This run uses the IHP SG13G2 PDK with a modified .lib file. The gates' delay, capacitance and power values were changed, so the results differ from those of the original IHP SG13G2. The other PDK files (.lef, .gds, wire RC) are unchanged.

[config.mk]
export PLATFORM = ihp-sg13g2
export DESIGN_NAME = cardio_classifier
export DESIGN_NICKNAME = d
export VERILOG_FILES = /design/src/rtl/cardio_classifier.sv
export SDC_FILE = /design/constraint.sdc
export NUM_CORES = 1
export LEC_CHECK = 0
export ABC_AREA = 1
export BUFFER_PORTS_ARGS = -buffer_cell sg13g2_buf_2
export CORE_MARGIN = 25
export CORE_UTILIZATION = 60
export DETAILED_ROUTE_END_ITERATION = 8
export LIB_FILES = /design/modified/sg13g2_stdcell_typ_1p20V_25C.lib
export PLACE_DENSITY = 0.77
export SETUP_SLACK_MARGIN = 0.02
export SLEW_MARGIN = 40
export SYNTH_ARGS = -nofsm -noshare
export SYNTH_HDL_FRONTEND = slang
export SYNTH_SLANG_ARGS = --single-unit
export TNS_END_PERCENT = 1
[constraint.sdc]
create_clock -name clk -period 4.3 [get_ports clk]
set_input_delay 0.645 -clock clk [delete_from_list [all_inputs] [get_ports clk]]
set_output_delay 0.645 -clock clk [all_outputs]
set_load 0.01 [all_outputs]
[src/rtl/cardio_classifier.sv]
// Registered 3-class one-vs-rest linear classifier over 21 unsigned 4-bit features.
// Scores and argmax are combinational from inp; only the class index and valid flag are stored.
module cardio_classifier #(
    parameter int unsigned NUM_A    = 21,
    parameter int unsigned WIDTH_A  = 4,
    parameter int unsigned OUTWIDTH = 2,
    parameter logic [NUM_A*WIDTH_A-1:0] W0 = 84'h0000000_FFFFFFF_1111111,
    parameter logic [NUM_A*WIDTH_A-1:0] W1 = 84'hFFFFFFF_1111111_0000000,
    parameter logic [NUM_A*WIDTH_A-1:0] W2 = 84'h1111111_0000000_FFFFFFF,
    parameter logic signed [7:0]        B0 = 8'sd8,
    parameter logic signed [7:0]        B1 = 8'sd0,
    parameter logic signed [7:0]        B2 = -8'sd8
) (
    input  logic                     clk,
    input  logic                     rst_n,
    input  logic [NUM_A*WIDTH_A-1:0] inp,
    input  logic                     in_valid,
    output logic [OUTWIDTH-1:0]      out,
    output logic                     out_valid
);

    localparam int unsigned FW = NUM_A * WIDTH_A;
    localparam int unsigned SW = 14;

    logic signed [SW-1:0] score0_c;
    logic signed [SW-1:0] score1_c;
    logic signed [SW-1:0] score2_c;
    logic [OUTWIDTH-1:0]  cls_c;

    logic [OUTWIDTH-1:0]  out_d;
    logic [OUTWIDTH-1:0]  out_q;
    logic                 out_valid_d;
    logic                 out_valid_q;

    // Bias plus dot product of zero-extended features with sign-extended weights.
    function automatic logic signed [SW-1:0] class_score(
        input logic [FW-1:0]       w,
        input logic signed [7:0]   b,
        input logic [FW-1:0]       f
    );
        logic signed [SW-1:0]      acc;
        logic signed [WIDTH_A-1:0] wi;
        logic signed [SW-1:0]      wx;
        logic signed [SW-1:0]      fx;
        acc = SW'(b);
        for (int unsigned i = 0; i < NUM_A; i++) begin
            wi  = w[i*WIDTH_A +: WIDTH_A];
            wx  = SW'(wi);
            fx  = SW'(f[i*WIDTH_A +: WIDTH_A]);
            acc = acc + fx * wx;
        end
        return acc;
    endfunction

    always_comb begin
        score0_c = class_score(W0, B0, inp);
        score1_c = class_score(W1, B1, inp);
        score2_c = class_score(W2, B2, inp);
    end

    // Argmax with ties going to the lowest class index.
    always_comb begin
        cls_c = OUTWIDTH'(2);
        if ((score0_c >= score1_c) && (score0_c >= score2_c)) begin
            cls_c = OUTWIDTH'(0);
        end else if (score1_c >= score2_c) begin
            cls_c = OUTWIDTH'(1);
        end
    end

    always_comb begin
        out_d       = out_q;
        out_valid_d = 1'b0;
        if (in_valid) begin
            out_d       = cls_c;
            out_valid_d = 1'b1;
        end
    end

    always_ff @(posedge clk) begin
        if (!rst_n) begin
            out_q       <= '0;
            out_valid_q <= 1'b0;
        end else begin
            out_q       <= out_d;
            out_valid_q <= out_valid_d;
        end
    end

    assign out       = out_q;
    assign out_valid = out_valid_q;

endmodule

[ihp-sg13g2_excerpts/config.mk]
# From ihp-sg13g2/config.mk (excerpt)
# A value set with ?= is a default, which the design's own settings replace.
export DONT_USE_CELLS += \
sg13g2_lgcp_1 \
sg13g2_sighold \
sg13g2_slgcp_1 \
sg13g2_dfrbp_2
export IO_PLACER_V ?= Metal2
export IO_PLACER_H ?= Metal3
export CORE_MARGIN ?= 17.5
export PLACE_DENSITY ?= 0.65
export MIN_ROUTING_LAYER    ?= Metal2
export MAX_ROUTING_LAYER    ?= Metal5
[ihp-sg13g2_excerpts/tech.lef]
# From ihp-sg13g2/lef/sg13g2_tech.lef (excerpt)
LAYER Metal2
  TYPE ROUTING ;
  DIRECTION VERTICAL ;
  PITCH 0.48 ;
  WIDTH 0.20 ;
END Metal2
LAYER Metal3
  TYPE ROUTING ;
  DIRECTION HORIZONTAL ;
  PITCH 0.42 ;
  WIDTH 0.20 ;
END Metal3
LAYER Metal4
  TYPE ROUTING ;
  DIRECTION VERTICAL ;
  PITCH 0.48 ;
  WIDTH 0.20 ;
END Metal4
LAYER Metal5
  TYPE ROUTING ;
  DIRECTION HORIZONTAL ;
  PITCH 0.42 ;
  WIDTH 0.20 ;
END Metal5
# From ihp-sg13g2/lef/sg13g2_stdcell.lef (excerpt)
SITE CoreSite
  CLASS CORE ;
  SIZE 0.48 BY 3.78 ;
END CoreSite
[ihp-sg13g2_excerpts/setRC.tcl]
# From ihp-sg13g2/setRC.tcl (excerpt)
# kohm/um and pF/um, for estimates until the routed wires are extracted.
set_layer_rc -layer Metal2 -resistance 2.53519E-03 -capacitance 1.69121E-04
set_layer_rc -layer Metal3 -resistance 1.54329E-03 -capacitance 1.82832E-04
set_layer_rc -layer Metal4 -resistance 6.31424E-04 -capacitance 1.66454E-04
set_layer_rc -layer Metal5 -resistance 6.84051E-04 -capacitance 8.57431E-05
set_wire_rc -signal -resistance 2.07259E-03 -capacitance 1.73072E-04
set_wire_rc -clock -resistance 2.48603E-03 -capacitance 1.44812E-04
[ihp-sg13g2_excerpts/modified/cells.lib]
/* modified .lib: these are not the original PDK's values */
/* An excerpt, not the whole library; the values are the modified ones that the flow read. It holds,
   for a selection of cell families, the type with the most instances after synthesis of the first
   run. Some cells of the worst setup path after layout of the first run are included. Some of that
   path's arcs have their delay table, with only the index points near the path's slews and loads.
   The other tables are samples, cut to their first index points. Other cells, attributes and tables
   are omitted. */
/* /design/modified/sg13g2_stdcell_typ_1p20V_25C.lib (modified) */
library (sg13g2_stdcell_typ_1p20V_25C) {
  delay_model : table_lookup;
  capacitive_load_unit (1,pf);
  leakage_power_unit : "1pW";
  time_unit : "1ns";
  voltage_unit : "1V";
  nom_voltage : 1.2;
  power_lut_template (POWER_7x7ds1) {
    variable_1 : input_transition_time;
    variable_2 : total_output_net_capacitance;
  }
  lu_table_template (TIMING_DELAY_7x7ds1) {
    variable_1 : input_net_transition;
    variable_2 : total_output_net_capacitance;
  }
  cell (sg13g2_a21o_1) {
    area : 12.7008;
    cell_leakage_power : 204.202;
    pin (X) {
      direction : "output";
      function : "((A1*A2)+B1)";
      timing () {
        related_pin : "A1";
        timing_sense : positive_unate;
        timing_type : combinational;
        cell_rise (TIMING_DELAY_7x7ds1) {
          index_1 ("0.0186, 0.0966");
          index_2 ("0.001, 0.0234");
          values ( \
            "0.112268, 0.210529", \
            "0.162134, 0.260568" \
          );
        }
      }
    }
    pin (A1) {
      direction : "input";
      capacitance : 0.00277193;
    }
    pin (A2) {
      direction : "input";
      capacitance : 0.00286349;
    }
    pin (B1) {
      direction : "input";
      capacitance : 0.00268426;
    }
  }
  cell (sg13g2_and2_1) {
    area : 9.072;
    cell_leakage_power : 322.007;
    pin (X) {
      direction : "output";
      function : "(A*B)";
      timing () {
        related_pin : "A";
        timing_sense : positive_unate;
        timing_type : combinational;
        cell_rise (TIMING_DELAY_7x7ds1) {
          index_1 ("0.0186, 0.0966, 0.174");
          index_2 ("0.001, 0.0234, 0.039");
          values ( \
            "0.051712, 0.105364, 0.139452", \
            "0.07682, 0.131231, 0.16526", \
            "0.0932966, 0.148352, 0.182557" \
          );
        }
      }
    }
    pin (A) {
      direction : "input";
      capacitance : 0.00241543;
    }
    pin (B) {
      direction : "input";
      capacitance : 0.00240931;
    }
  }
  cell (sg13g2_buf_2) {
    area : 9.072;
    pin (X) {
      direction : "output";
      function : "A";
      timing () {
        related_pin : "A";
        timing_sense : positive_unate;
        timing_type : combinational;
        cell_fall (TIMING_DELAY_7x7ds1) {
          index_1 ("0.0186, 0.0966");
          index_2 ("0.001, 0.0468, 0.078");
          values ( \
            "0.0799725, 0.160564, 0.206595", \
            "0.127501, 0.209795, 0.255937" \
          );
        }
      }
    }
    pin (A) {
      direction : "input";
      capacitance : 0.00199064;
    }
  }
  cell (sg13g2_buf_8) {
    area : 23.5872;
    cell_leakage_power : 1717.87;
    pin (X) {
      direction : "output";
      function : "A";
    }
    pin (A) {
      direction : "input";
      capacitance : 0.00650999;
    }
  }
  cell (sg13g2_dfrbpq_1) {
    area : 48.9888;
    cell_leakage_power : 939.349;
    pin (Q) {
      direction : "output";
      function : "IQ";
      timing () {
        related_pin : "CLK";
        timing_sense : non_unate;
        timing_type : rising_edge;
        cell_rise (TIMING_DELAY_7x7ds1) {
          index_1 ("0.0186, 0.0966");
          index_2 ("0.001, 0.0234");
          values ( \
            "0.212584, 0.301316", \
            "0.263681, 0.353195" \
          );
        }
      }
    }
    pin (CLK) {
      direction : "input";
      capacitance : 0.00232653;
    }
    pin (D) {
      direction : "input";
      capacitance : 0.00119248;
    }
    pin (RESET_B) {
      direction : "input";
      capacitance : 0.00427279;
    }
    ff (IQ,IQN) {
      clear : "RESET_B'";
      clocked_on : "CLK";
      next_state : "D";
    }
  }
  cell (sg13g2_inv_1) {
    area : 5.4432;
    cell_leakage_power : 97.655;
    pin (Y) {
      direction : "output";
      function : "!(A)";
      timing () {
        related_pin : "A";
        timing_sense : negative_unate;
        timing_type : combinational;
        cell_rise (TIMING_DELAY_7x7ds1) {
          index_1 ("0.0186, 0.0966");
          index_2 ("0.001, 0.0234");
          values ( \
            "0.0193308, 0.0798031", \
            "0.0374434, 0.119736" \
          );
        }
      }
    }
    pin (A) {
      direction : "input";
      capacitance : 0.00235131;
    }
  }
  cell (sg13g2_nand2_1) {
    area : 7.2576;
    cell_leakage_power : 150.304;
    pin (Y) {
      direction : "output";
      function : "!(A*B)";
      timing () {
        related_pin : "A";
        timing_sense : negative_unate;
        timing_type : combinational;
        cell_rise (TIMING_DELAY_7x7ds1) {
          index_1 ("0.0186, 0.0966, 0.174");
          index_2 ("0.001, 0.0234");
          values ( \
            "0.0243083, 0.0929405", \
            "0.046765, 0.138579", \
            "0.0579719, 0.17474" \
          );
        }
      }
    }
    pin (A) {
      direction : "input";
      capacitance : 0.00222217;
    }
    pin (B) {
      direction : "input";
      capacitance : 0.00229315;
    }
  }
  cell (sg13g2_nor2_1) {
    area : 7.2576;
    cell_leakage_power : 235.503;
    pin (Y) {
      direction : "output";
      function : "!(A+B)";
      internal_power () {
        related_pin : "B";
        rise_power (POWER_7x7ds1) {
          index_1 ("0.0186, 0.0966");
          index_2 ("0.001, 0.0234");
          values ( \
            "0.00201821, 0.00239569", \
            "0.00194284, 0.00216684" \
          );
        }
      }
    }
    pin (A) {
      direction : "input";
      capacitance : 0.00249336;
    }
    pin (B) {
      direction : "input";
      capacitance : 0.00239363;
    }
  }
  cell (sg13g2_nor2_2) {
    area : 10.8864;
    pin (Y) {
      direction : "output";
      function : "!(A+B)";
      timing () {
        related_pin : "B";
        timing_sense : negative_unate;
        timing_type : combinational;
        cell_fall (TIMING_DELAY_7x7ds1) {
          index_1 ("0.0186, 0.0966, 0.174");
          index_2 ("0.001, 0.0234");
          values ( \
            "0.0181765, 0.0438016", \
            "0.0355426, 0.0800858", \
            "0.0446953, 0.103835" \
          );
        }
      }
    }
    pin (A) {
      direction : "input";
      capacitance : 0.00475872;
    }
    pin (B) {
      direction : "input";
      capacitance : 0.00459554;
    }
  }
  cell (sg13g2_o21ai_1) {
    area : 9.072;
    cell_leakage_power : 345.727;
    pin (Y) {
      direction : "output";
      function : "!((A1+A2)*B1)";
      timing () {
        related_pin : "A2";
        timing_sense : negative_unate;
        timing_type : combinational;
        cell_fall (TIMING_DELAY_7x7ds1) {
          index_1 ("0.0186, 0.0966, 0.174");
          index_2 ("0.001, 0.0234, 0.039");
          values ( \
            "0.0330308, 0.112285, 0.166202", \
            "0.0525551, 0.141742, 0.196356", \
            "0.0632279, 0.166028, 0.22323" \
          );
        }
      }
      internal_power () {
        related_pin : "B1";
        rise_power (POWER_7x7ds1) {
          index_1 ("0.0186, 0.0966");
          index_2 ("0.001, 0.0234");
          values ( \
            "0.00163983, 0.00213711", \
            "0.00149133, 0.00190857" \
          );
        }
      }
    }
    pin (A1) {
      direction : "input";
      capacitance : 0.00242752;
    }
    pin (A2) {
      direction : "input";
      capacitance : 0.00240523;
    }
    pin (B1) {
      direction : "input";
      capacitance : 0.00231093;
    }
  }
  cell (sg13g2_or2_1) {
    area : 9.072;
    cell_leakage_power : 327.451;
    pin (X) {
      direction : "output";
      function : "(A+B)";
      timing () {
        related_pin : "A";
        timing_sense : positive_unate;
        timing_type : combinational;
        cell_rise (TIMING_DELAY_7x7ds1) {
          index_1 ("0.0186, 0.0966");
          index_2 ("0.001, 0.0234");
          values ( \
            "0.0631307, 0.137022", \
            "0.104754, 0.179231" \
          );
        }
      }
    }
    pin (A) {
      direction : "input";
      capacitance : 0.00185156;
    }
    pin (B) {
      direction : "input";
      capacitance : 0.00172284;
    }
  }
  cell (sg13g2_tiehi) {
    area : 7.2576;
    cell_leakage_power : 156.778;
    pin (L_HI) {
      direction : "output";
      function : "1";
    }
  }
  cell (sg13g2_xnor2_1) {
    area : 14.5152;
    cell_leakage_power : 471.336;
    pin (Y) {
      direction : "output";
      function : "!(A^B)";
      timing () {
        related_pin : "B";
        timing_sense : non_unate;
        timing_type : combinational;
        cell_rise (TIMING_DELAY_7x7ds1) {
          index_1 ("0.0186, 0.0966, 0.174");
          index_2 ("0.001, 0.0234");
          values ( \
            "0.0641104, 0.245086", \
            "0.102597, 0.294063", \
            "0.126734, 0.340676" \
          );
        }
      }
      internal_power () {
        related_pin : "B";
        rise_power (POWER_7x7ds1) {
          index_1 ("0.0186, 0.0966, 0.174");
          index_2 ("0.001, 0.0234, 0.039");
          values ( \
            "0.00540917, 0.00538669, 0.00526397", \
            "0.00517988, 0.00528708, 0.00526103", \
            "0.00518367, 0.00529656, 0.00525917" \
          );
        }
      }
    }
    pin (A) {
      direction : "input";
      capacitance : 0.00387904;
    }
    pin (B) {
      direction : "input";
      capacitance : 0.00351093;
    }
  }
}
Results with the modified .lib:
# Cells and area after synthesis of the first run, for the excerpt's cell types
synth_cell_usage:
  columns: ["lib_cell", "count", "total_area_um2"]
  rows:
  - ["nor2_1", 284, 2061.2]
  - ["inv_1", 167, 909.0]
  - ["o21ai_1", 123, 1115.9]
  - ["xnor2_1", 106, 1538.6]
  - ["nand2_1", 98, 711.2]
  - ["nor2_2", 79, 860.0]
  - ["and2_1", 42, 381.0]
  - ["a21o_1", 12, 152.4]
  - ["dfrbpq_1", 3, 147.0]
  - ["or2_1", 2, 18.1]
  - ["buf_8", 1, 23.6]
  - ["tiehi", 1, 7.3]
  - ["types not in the excerpt (18)", 305, 3265.9]
  - ["all cells", 1223, 11191.2]

# Cell delays on the worst setup path of the routed design of the first run
# Loads are pin plus wire capacitance. Wire resistance can move a delay away from a plain table lookup.
layout_path_start:
  path_type: "input port to flip-flop"
  input_arrival_ns: 0.6450
layout_path_arcs:
  columns: ["lib_cell", "arc", "edge_in_out", "wire_delay_in_ns", "input_slew_ns", "fanout", "load_cap_pF", "arc_delay_ns", "t_out_ns"]
  rows:
  - ["buf_2", "A -> X", "fall -> fall", 0.0001, 0.0001, 3, 0.0109, 0.0860, 0.7310]
  - ["inv_1", "A -> Y", "fall -> rise", 0.0001, 0.0373, 2, 0.0090, 0.0472, 0.7784]
  - ["nor2_1", "B -> Y", "rise -> fall", 0.0000, 0.0436, 2, 0.0050, 0.0361, 0.8146]
  - ["nor2_1", "B -> Y", "fall -> rise", 0.0000, 0.0245, 2, 0.0083, 0.0741, 0.8887]
  - ["xnor2_1", "B -> Y", "rise -> rise", 0.0001, 0.0773, 3, 0.0141, 0.2032, 1.0920]
  - ["nor3_1", "B -> Y", "rise -> fall", 0.0002, 0.1972, 1, 0.0034, 0.0775, 1.1697]
  - ["nor2_1", "B -> Y", "fall -> rise", 0.0000, 0.0507, 1, 0.0107, 0.0959, 1.2657]
  - ["nor2_2", "B -> Y", "rise -> fall", 0.0002, 0.0980, 2, 0.0093, 0.0522, 1.3181]
  - ["nor3_1", "B -> Y", "fall -> rise", 0.0001, 0.0328, 2, 0.0111, 0.1528, 1.4710]
  - ["nor2_2", "A -> Y", "rise -> fall", 0.0001, 0.1582, 2, 0.0086, 0.0722, 1.5432]
  - ["nor2b_2", "A -> Y", "fall -> rise", 0.0000, 0.0452, 2, 0.0110, 0.0631, 1.6063]
  - ["nor2_2", "B -> Y", "rise -> fall", 0.0001, 0.0596, 2, 0.0086, 0.0393, 1.6457]
  - ["[... 18 more ...]", null, null, null, null, null, null, null, null]
  - ["nor2_1", "B -> Y", "rise -> fall", 0.0001, 0.0665, 1, 0.0052, 0.0436, 3.0931]
  - ["nor2b_2", "A -> Y", "fall -> rise", 0.0000, 0.0341, 6, 0.0268, 0.1038, 3.1969]
  - ["nor2_1", "B -> Y", "rise -> fall", 0.0004, 0.1154, 1, 0.0053, 0.0567, 3.2540]
  - ["nor2b_2", "A -> Y", "fall -> rise", 0.0000, 0.0372, 2, 0.0094, 0.0562, 3.3102]
  - ["nor2_2", "B -> Y", "rise -> fall", 0.0001, 0.0526, 3, 0.0124, 0.0429, 3.3532]
  - ["nor3_1", "A -> Y", "fall -> rise", 0.0002, 0.0398, 1, 0.0053, 0.1124, 3.4659]
  - ["nor2_1", "A -> Y", "rise -> fall", 0.0001, 0.0956, 1, 0.0040, 0.0559, 3.5219]
  - ["nor2_1", "B -> Y", "fall -> rise", 0.0000, 0.0346, 1, 0.0032, 0.0489, 3.5708]
  - ["o21ai_1", "A2 -> Y", "rise -> fall", 0.0000, 0.0428, 2, 0.0057, 0.0563, 3.6270]
  - ["nor2b_1", "A -> Y", "fall -> rise", 0.0000, 0.0446, 1, 0.0076, 0.0764, 3.7035]
  - ["nor2b_2", "A -> Y", "rise -> fall", 0.0001, 0.0752, 1, 0.0071, 0.0405, 3.7440]
  - ["nor2b_2", "A -> Y", "fall -> rise", 0.0001, 0.0265, 1, 0.0021, 0.0332, 3.7773]
layout_path_end:
  arrival_time_ns: 3.7773
  required_ns: 4.3450
  path_slack_ns: 0.5677

Results with the modified .lib:
==> flow_summary_export.csv, run 1 <==
group,metric,value,unit
outcome,status,"finished clean",
setup_path,r2r_cells,3,
cells_and_area,finalNetCount,1403,
setup_path,r2r_slack,3.73,ns
clocking,cts_setup_buffers,0,
cells_and_area,utilization,66.9,%
timing,timing.final.crit_period,3.73,ns
setup_path,crit_path_start_kind,"input pin",
worst_hold_path,hold_start,"out[1]$_SDFFE_PN0P_",
clocking,htree_levels,1,
routing,first_pass_iters,5,
floorplan,die-area,34800,um2
timing,slew_viol_final,0,
floorplan,die_y,187,um
grt,grt_pass1_wl,35700,um
routing,routed_wl,21800,um
yosys,synth_area_leaders,"nor2_1, xnor2_1, o21ai_1",
worst_hold_path,holdPathEnd,"out[1]$_SDFFE_PN0P_",
clocking,cts_root_buf,"buf_4",
setup_path,cpPeakStageDelay,0.20,ns
yosys,synthDominantCellAreaShare,18.4,%
timing,drv_fanout,0,
setup_path,required,4.35,ns
yosys,yosys_warnings,1,
clocking,cts_buffers,3,
cells_and_area,fill_cells,1116,
worst_hold_path,min_path_type,"flip-flop to flip-flop",
setup_path,crit_path_frequent_cell,"nor2_1",
setup_path,worstPathArrival,3.78,ns
cells_and_area,antenna_cells,0,
setup_path,crit_path_end_kind,"flip-flop",
setup_path,r2r_start,"out[0]$_SDFFE_PN0P_",
setup_path,crit_start,"inp[18]",
timing,final.period_utilization,86.8,%
yosys,synth_cells,1223,
worst_hold_path,whs_path_depth,3,
grt,overflow,0,
setup_path,cp_slowest_cell,"xnor2_1",
floorplan,std_cell_rows,35,
routing,wl_per_cell,16.6,um
floorplan,tap_cells,0,
timing,worst_pin_slew,0.278,ns
place,gp_congestion,0.537,
floorplan,core_area,18000,um2
yosys,ys_seq_elements,3,
timing,fin_skew,0,ns
yosys,synth_seq_area_share,1.31,%
yosys,avgSynthCellArea,9.15,um2
yosys,synth.distinct_cells,30,
setup_path,crit_fanout,6,
floorplan,initial_core_util,62.3,%
yosys,syn_area,11200,um2
clocking,cts_tree,"built",
cells_and_area,drive_gt1_share,21.1,%
timing,setup_viol,0,
timing,max_freq,0.268,GHz
clocking,post_cts_resized,0,
routing,post-route-drc-count,0,
clocking,path_clk_slew,0.03,ns
timing,setup_tns,0,ns
clocking,clk_path_buf_depth,2,
grt,antenna_found_initial,0,
run,cap_violations,0,
grt,grt_max_degree,9,
floorplan,num_io_pins,90,
timing,finalHoldViolCount,0,
routing,via_per_inst,5.19,
timing,slew_headroom,88.9,%
grt,grt.total_usage,8.35,%
cells_and_area,area_delta_synth_final,7.38,%
grt,grt_pass1_vias,6507,
clocking,cts_sinks,3,
place,dpl.hpwl,19900,um
routing,vias,6822,
floorplan,fp.dieW,187,um
setup_path,rr_endpoint,"out[0]$_SDFFE_PN0P_",
clocking,clock_latency,0.20,ns
setup_path,worstSetupPathType,"input pin to flip-flop",
clocking,holdBufCountCts,0,
place,io_buffers,89,
routing,ant_nets,0,
yosys,yosys.area.top_type,"nor2_1",
routing,drtIter0Drc,262,
timing,rsz0062_at_grt,"no",
-- per-layer routing --
layer	up-vias	GRT usage, %	wire (um)
Metal1	3943	-	-
Metal2	2801	21.6	12300
Metal4	0	0	505
Metal3	78	12.8	8980
Metal5	-	0	0
-- worst max-delay path by stage --
stage	end	slack, ns	cells past startpoint
floorplan	out[1]$_SDFFE_PN0P_	0.89	37
global placement	out[1]$_SDFFE_PN0P_	0.44	30
detailed placement	out[0]$_SDFFE_PN0P_	0.36	42
CTS	out[0]$_SDFFE_PN0P_	0.56	42
global route	out[0]$_SDFFE_PN0P_	0.18	43
finish	out[0]$_SDFFE_PN0P_	0.57	42
-- metrics by stage --
stage               instances  setup slack, ns  hold slack (ns)  area, um2
floorplan                1225            0.891            0.438      11200
global placement         1311            0.440            0.422      12000
detailed placement       1311            0.356            0.422      12000
CTS                      1315            0.555            0.440      12000
global route             1315            0.179            0.459      12000
finish                   1315            0.568            0.435      12000
-- flip-flops by register name (all words and copies together) (netlist names) --
signal / count
out: 2
out_valid: 1
-- placed cells by master (no fill, tap or decap), types with 28 or more instances in the layout --
cell type  count
xnor2_1      106
nor2_2        79
nor2b_1       47
o21ai_1      123
buf_2         89
nor2_1       284
xor2_1        28
nor3_1        92
nand2_1       98
and2_1        42
inv_1        168
-- worst max-delay path, delay by kind of cell --
kind	cells	cell delay (ns)
AO/OA/AOI/OAI	2	0.11
XOR/XNOR	3	0.59
AND/OR/NAND/NOR	34	2.27
buffers and inverters	3	0.17
-- cells in the mapped netlist (all sizes together) --
cell type  count
dfrbpq         3
nand2        117
a21oi          5
a21o          12
xnor2        106
buf            3
inv          190
and2          47
nor2b         74
nor3         119
tiehi          1
nor4           2
xor2          28
or2            2
nand3b         2
nand2b        26
o21ai        123
nor2         363
-- cell type report --
| cell class | instances | area, um2 | area share [%] |
|---|---|---|---|
| Tie cell | 3 | 21.8 | 0.181 |
| Sequential cell | 3 | 147 | 1.22 |
| Multi-Input combinational cell | 1026 | 9910 | 82.5 |
| Clock buffer | 3 | 43.5 | 0.362 |
| Inverter | 190 | 1080 | 8.98 |
| Timing Repair Buffer | 89 | 807 | 6.72 |
| Clock inverter | 1 | 5.44 | 0.0453 |
-- logic make-up after synthesis --
family / Yosys count / share of synthesized area, %
flops: 3 / 1.31
simple gates: 752 / 59.4
other cells: 1 / 0.0649
xor+xnor: 134 / 17.4
buf+inv: 193 / 10.1
compound gates: 140 / 11.8
Power of run 1 is not shown: default switching activity piles up to over one toggle a cycle in this logic, so the estimate is an artifact.
==> inputs of run 2 (changes only) <==
--- a/config.mk
+++ b/config.mk
@@ -5,13 +5,12 @@
 export SDC_FILE = /design/constraint.sdc
 export NUM_CORES = 1
 export LEC_CHECK = 0
-export ABC_AREA = 1
 export BUFFER_PORTS_ARGS = -buffer_cell sg13g2_buf_2
 export CORE_MARGIN = 25
 export CORE_UTILIZATION = 60
 export DETAILED_ROUTE_END_ITERATION = 8
 export LIB_FILES = /design/modified/sg13g2_stdcell_typ_1p20V_25C.lib
-export PLACE_DENSITY = 0.77
+export PLACE_DENSITY = 0.75
 export SETUP_SLACK_MARGIN = 0.02
 export SLEW_MARGIN = 40
 export SYNTH_ARGS = -nofsm -noshare
Results with the modified .lib:
==> run 2 against run 1 <==
  * Routed wire length rose by 97%
  * The flow now finishes with violations (negative setup slack)
  * Maximum frequency shrank 32%
  * Global-route usage up 2.4 points
  * Cell count grew 66%
  * Register-to-register slack lost 0.05 ns
  * Via count increased by 93%
  * Highest routed layer is now Metal5
  * Synthesized cell count up 47%
  * Hold slack got worse by 0.084 ns
  * First-iteration DRC count rose to 3.4 times the previous value
  * Non-clock buffer count increased by 585
==> flow_summary_export.csv, run 2 <==
group,metric,value,unit
timing,drv_fanout,0,
timing,rsz0062_at_grt,"yes",
setup_path,required,4.29,ns
clocking,cts_buffers,3,
yosys,synth_cells,1795,
yosys,synthDominantCellAreaShare,15.8,%
clocking,holdBufCountCts,0,
yosys,synth_common_cells,"xnor2_1, buf_1, o21ai_1",
cells_and_area,fill_cells,1633,
yosys,synth_area_leaders,"xnor2_1, o21ai_1, buf_1",
yosys,yosys_warnings,1,
clocking,cts_root_buf,"buf_8",
place,gp_congestion,0.517,
clocking,cts_sinks,3,
floorplan,die_y,224,um
outcome,violations,"negative setup slack",
setup_path,cp_slowest_cell,"a221oi_1",
floorplan,initial_core_util,61.5,%
timing,setup_viol,2,
grt,grt_pass1_wl,68900,um
cells_and_area,antenna_cells,0,
floorplan,core_area,29500,um2
setup_path,crit_fanout,8,
timing,finalHoldViolCount,0,
yosys,synth_flop_cell,"dfrbpq_1",
yosys,yosys.area.top_type,"xnor2_1",
worst_hold_path,min_path_type,"flip-flop to flip-flop",
floorplan,die-area,50100,um2
cells_and_area,utilization,70.7,%
routing,wl_per_cell,19.6,um
timing,max_freq,0.182,GHz
routing,ant_nets,0,
routing,first_pass_iters,5,
routing,drtIter0Drc,890,
place,dpl.hpwl,37200,um
clocking,clock_latency,0.15,ns
routing,via_per_inst,6.02,
timing,slew_viol_final,0,
timing,timing.final.crit_period,5.49,ns
timing,worst_pin_slew,0.333,ns
timing,slew_headroom,86.7,%
cells_and_area,area_delta_synth_final,14.9,%
routing,routed_wl,43000,um
grt,overflow,0,
routing,metal3WireLength,16900,um
setup_path,cpPeakStageDelay,0.31,ns
yosys,ys_seq_elements,3,
timing,fin_hold_ws,0.352,ns
setup_path,crit_path_frequent_cell,"a221oi_1",
floorplan,num_io_pins,90,
floorplan,std_cell_rows,45,
cells_and_area,final_cell_mix,"buf_1, xnor2_1, o21ai_1",
grt,grt_max_degree,9,
floorplan,tap_cells,0,
timing,final.period_utilization,128,%
clocking,cts_tree,"built",
timing,fin_skew,0,ns
clocking,htree_levels,1,
grt,grt.total_usage,10.7,%
routing,vias,13200,
grt,antenna_found_initial,0,
yosys,avgSynthCellArea,10.1,um2
outcome,status,"finished with violations",
timing,finalWorstSetupSlack,-1.19,ns
clocking,path_clk_slew,0.02,ns
run,cap_violations,0,
setup_path,worstPathArrival,5.49,ns
cells_and_area,drive_gt1_share,7.40,%
setup_path,worstSetupPathType,"input pin to flip-flop",
floorplan,fp.dieW,224,um
cells_and_area,finalNetCount,2277,
setup_path,crit_path_end_kind,"flip-flop",
clocking,clk_path_buf_depth,2,
timing,setup_tns,-2.33,ns
setup_path,crit_path_start_kind,"input pin",
routing,post-route-drc-count,0,
cells_and_area,fin_area,20800,um2
cells_and_area,final_common_cell,"buf_1",
place,place_area,20500,um2
routing,wl_metal4,3760,um
cells_and_area,largest_reg_flops,2,
yosys,synth_most_common_cell,"xnor2_1",
yosys,synth.distinct_cells,35,
routing,wl_metal2,22200,um
place,io_buffers,89,
setup_path,crit_family,"compound AO/OA/AOI/OAI gates",
yosys,syn_area,18100,um2
yosys,synth_seq_area_share,0.811,%
setup_path,cp.buffers_inverters,6,
setup_path,r2r_slack,3.68,ns
grt,grt_pass1_vias,12000,
[run 2: cell types whose count changed after synthesis, sizes merged, moves of 55 or more]
cell,change
buf,+283
o21ai,+55
inv,-119
xnor2,+91
nor3,-66
nor2,-193
a21oi,+140
[run 2: worst reg2reg max path: stages, from the launching register on]
cell,delay [ns]
dfrbpq_1,0.24
and2_1,0.07
a21o_1,0.14
[run 2: layout make-up]
type | instances | area (um2) | share of cell area (%)
Sequential cell | 3 | 147 | 0.706
Inverter | 71 | 386 | 1.86
Multi-Input combinational cell | 1434 | 15000 | 71.9
Timing Repair Buffer | 674 | 5230 | 25.1
Clock inverter | 1 | 5.44 | 0.0261
Clock buffer | 3 | 70.8 | 0.340
Tie cell | 3 | 21.8 | 0.105
[run 2: metal layers]
metal / GRT usage (%) / up-vias / part of all wire (%)
Metal4: 0.482 / 12 / 8.8
Metal2: 28.8 / 5758 / 52
Metal5: 0 / - / 0.14
Metal1: - / 6697 / -
Metal3: 15.2 / 720 / 39
[run 2: cell families after synthesis]
logic type	after synthesis	share of synthesized area, %
AND/OR/NAND/NOR	696	33.4
AO/OA/AOI/OAI	449	25.2
buffers and inverters	357	16.7
XOR/XNOR	250	20.0
multiplexers	39	3.91
flip-flops	3	0.811
other	1	0.0401
[run 2: final timing paths]
check | from | end | cells past startpoint
worst max-delay path | inp[29] | out[1]$_SDFFE_PN0P_ | 28
worst min-delay path | out[0]$_SDFFE_PN0P_ | out[0]$_SDFFE_PN0P_ | 2
worst max register to register | out[1]$_SDFFE_PN0P_ | out[1]$_SDFFE_PN0P_ | 2
worst min register to register | out[0]$_SDFFE_PN0P_ | out[0]$_SDFFE_PN0P_ | 2
[run 2: repair_timing]
item,4_1_cts,5_1_grt
pin swaps,9,34
setup endpoints to repair,2,2
setup buffers,6,18
resized for setup,7,9
[run 2: stage by stage]
step | cells | setup slack (ns)
final | 2189 | -1.19
after global routing | 2189 | -1.42
after CTS | 2173 | -0.918
after detailed placement | 2163 | -1.25
after global placement | 2162 | -1.03
after floorplan | 1797 | -0.962
Power of run 2 is left out for the same reason.
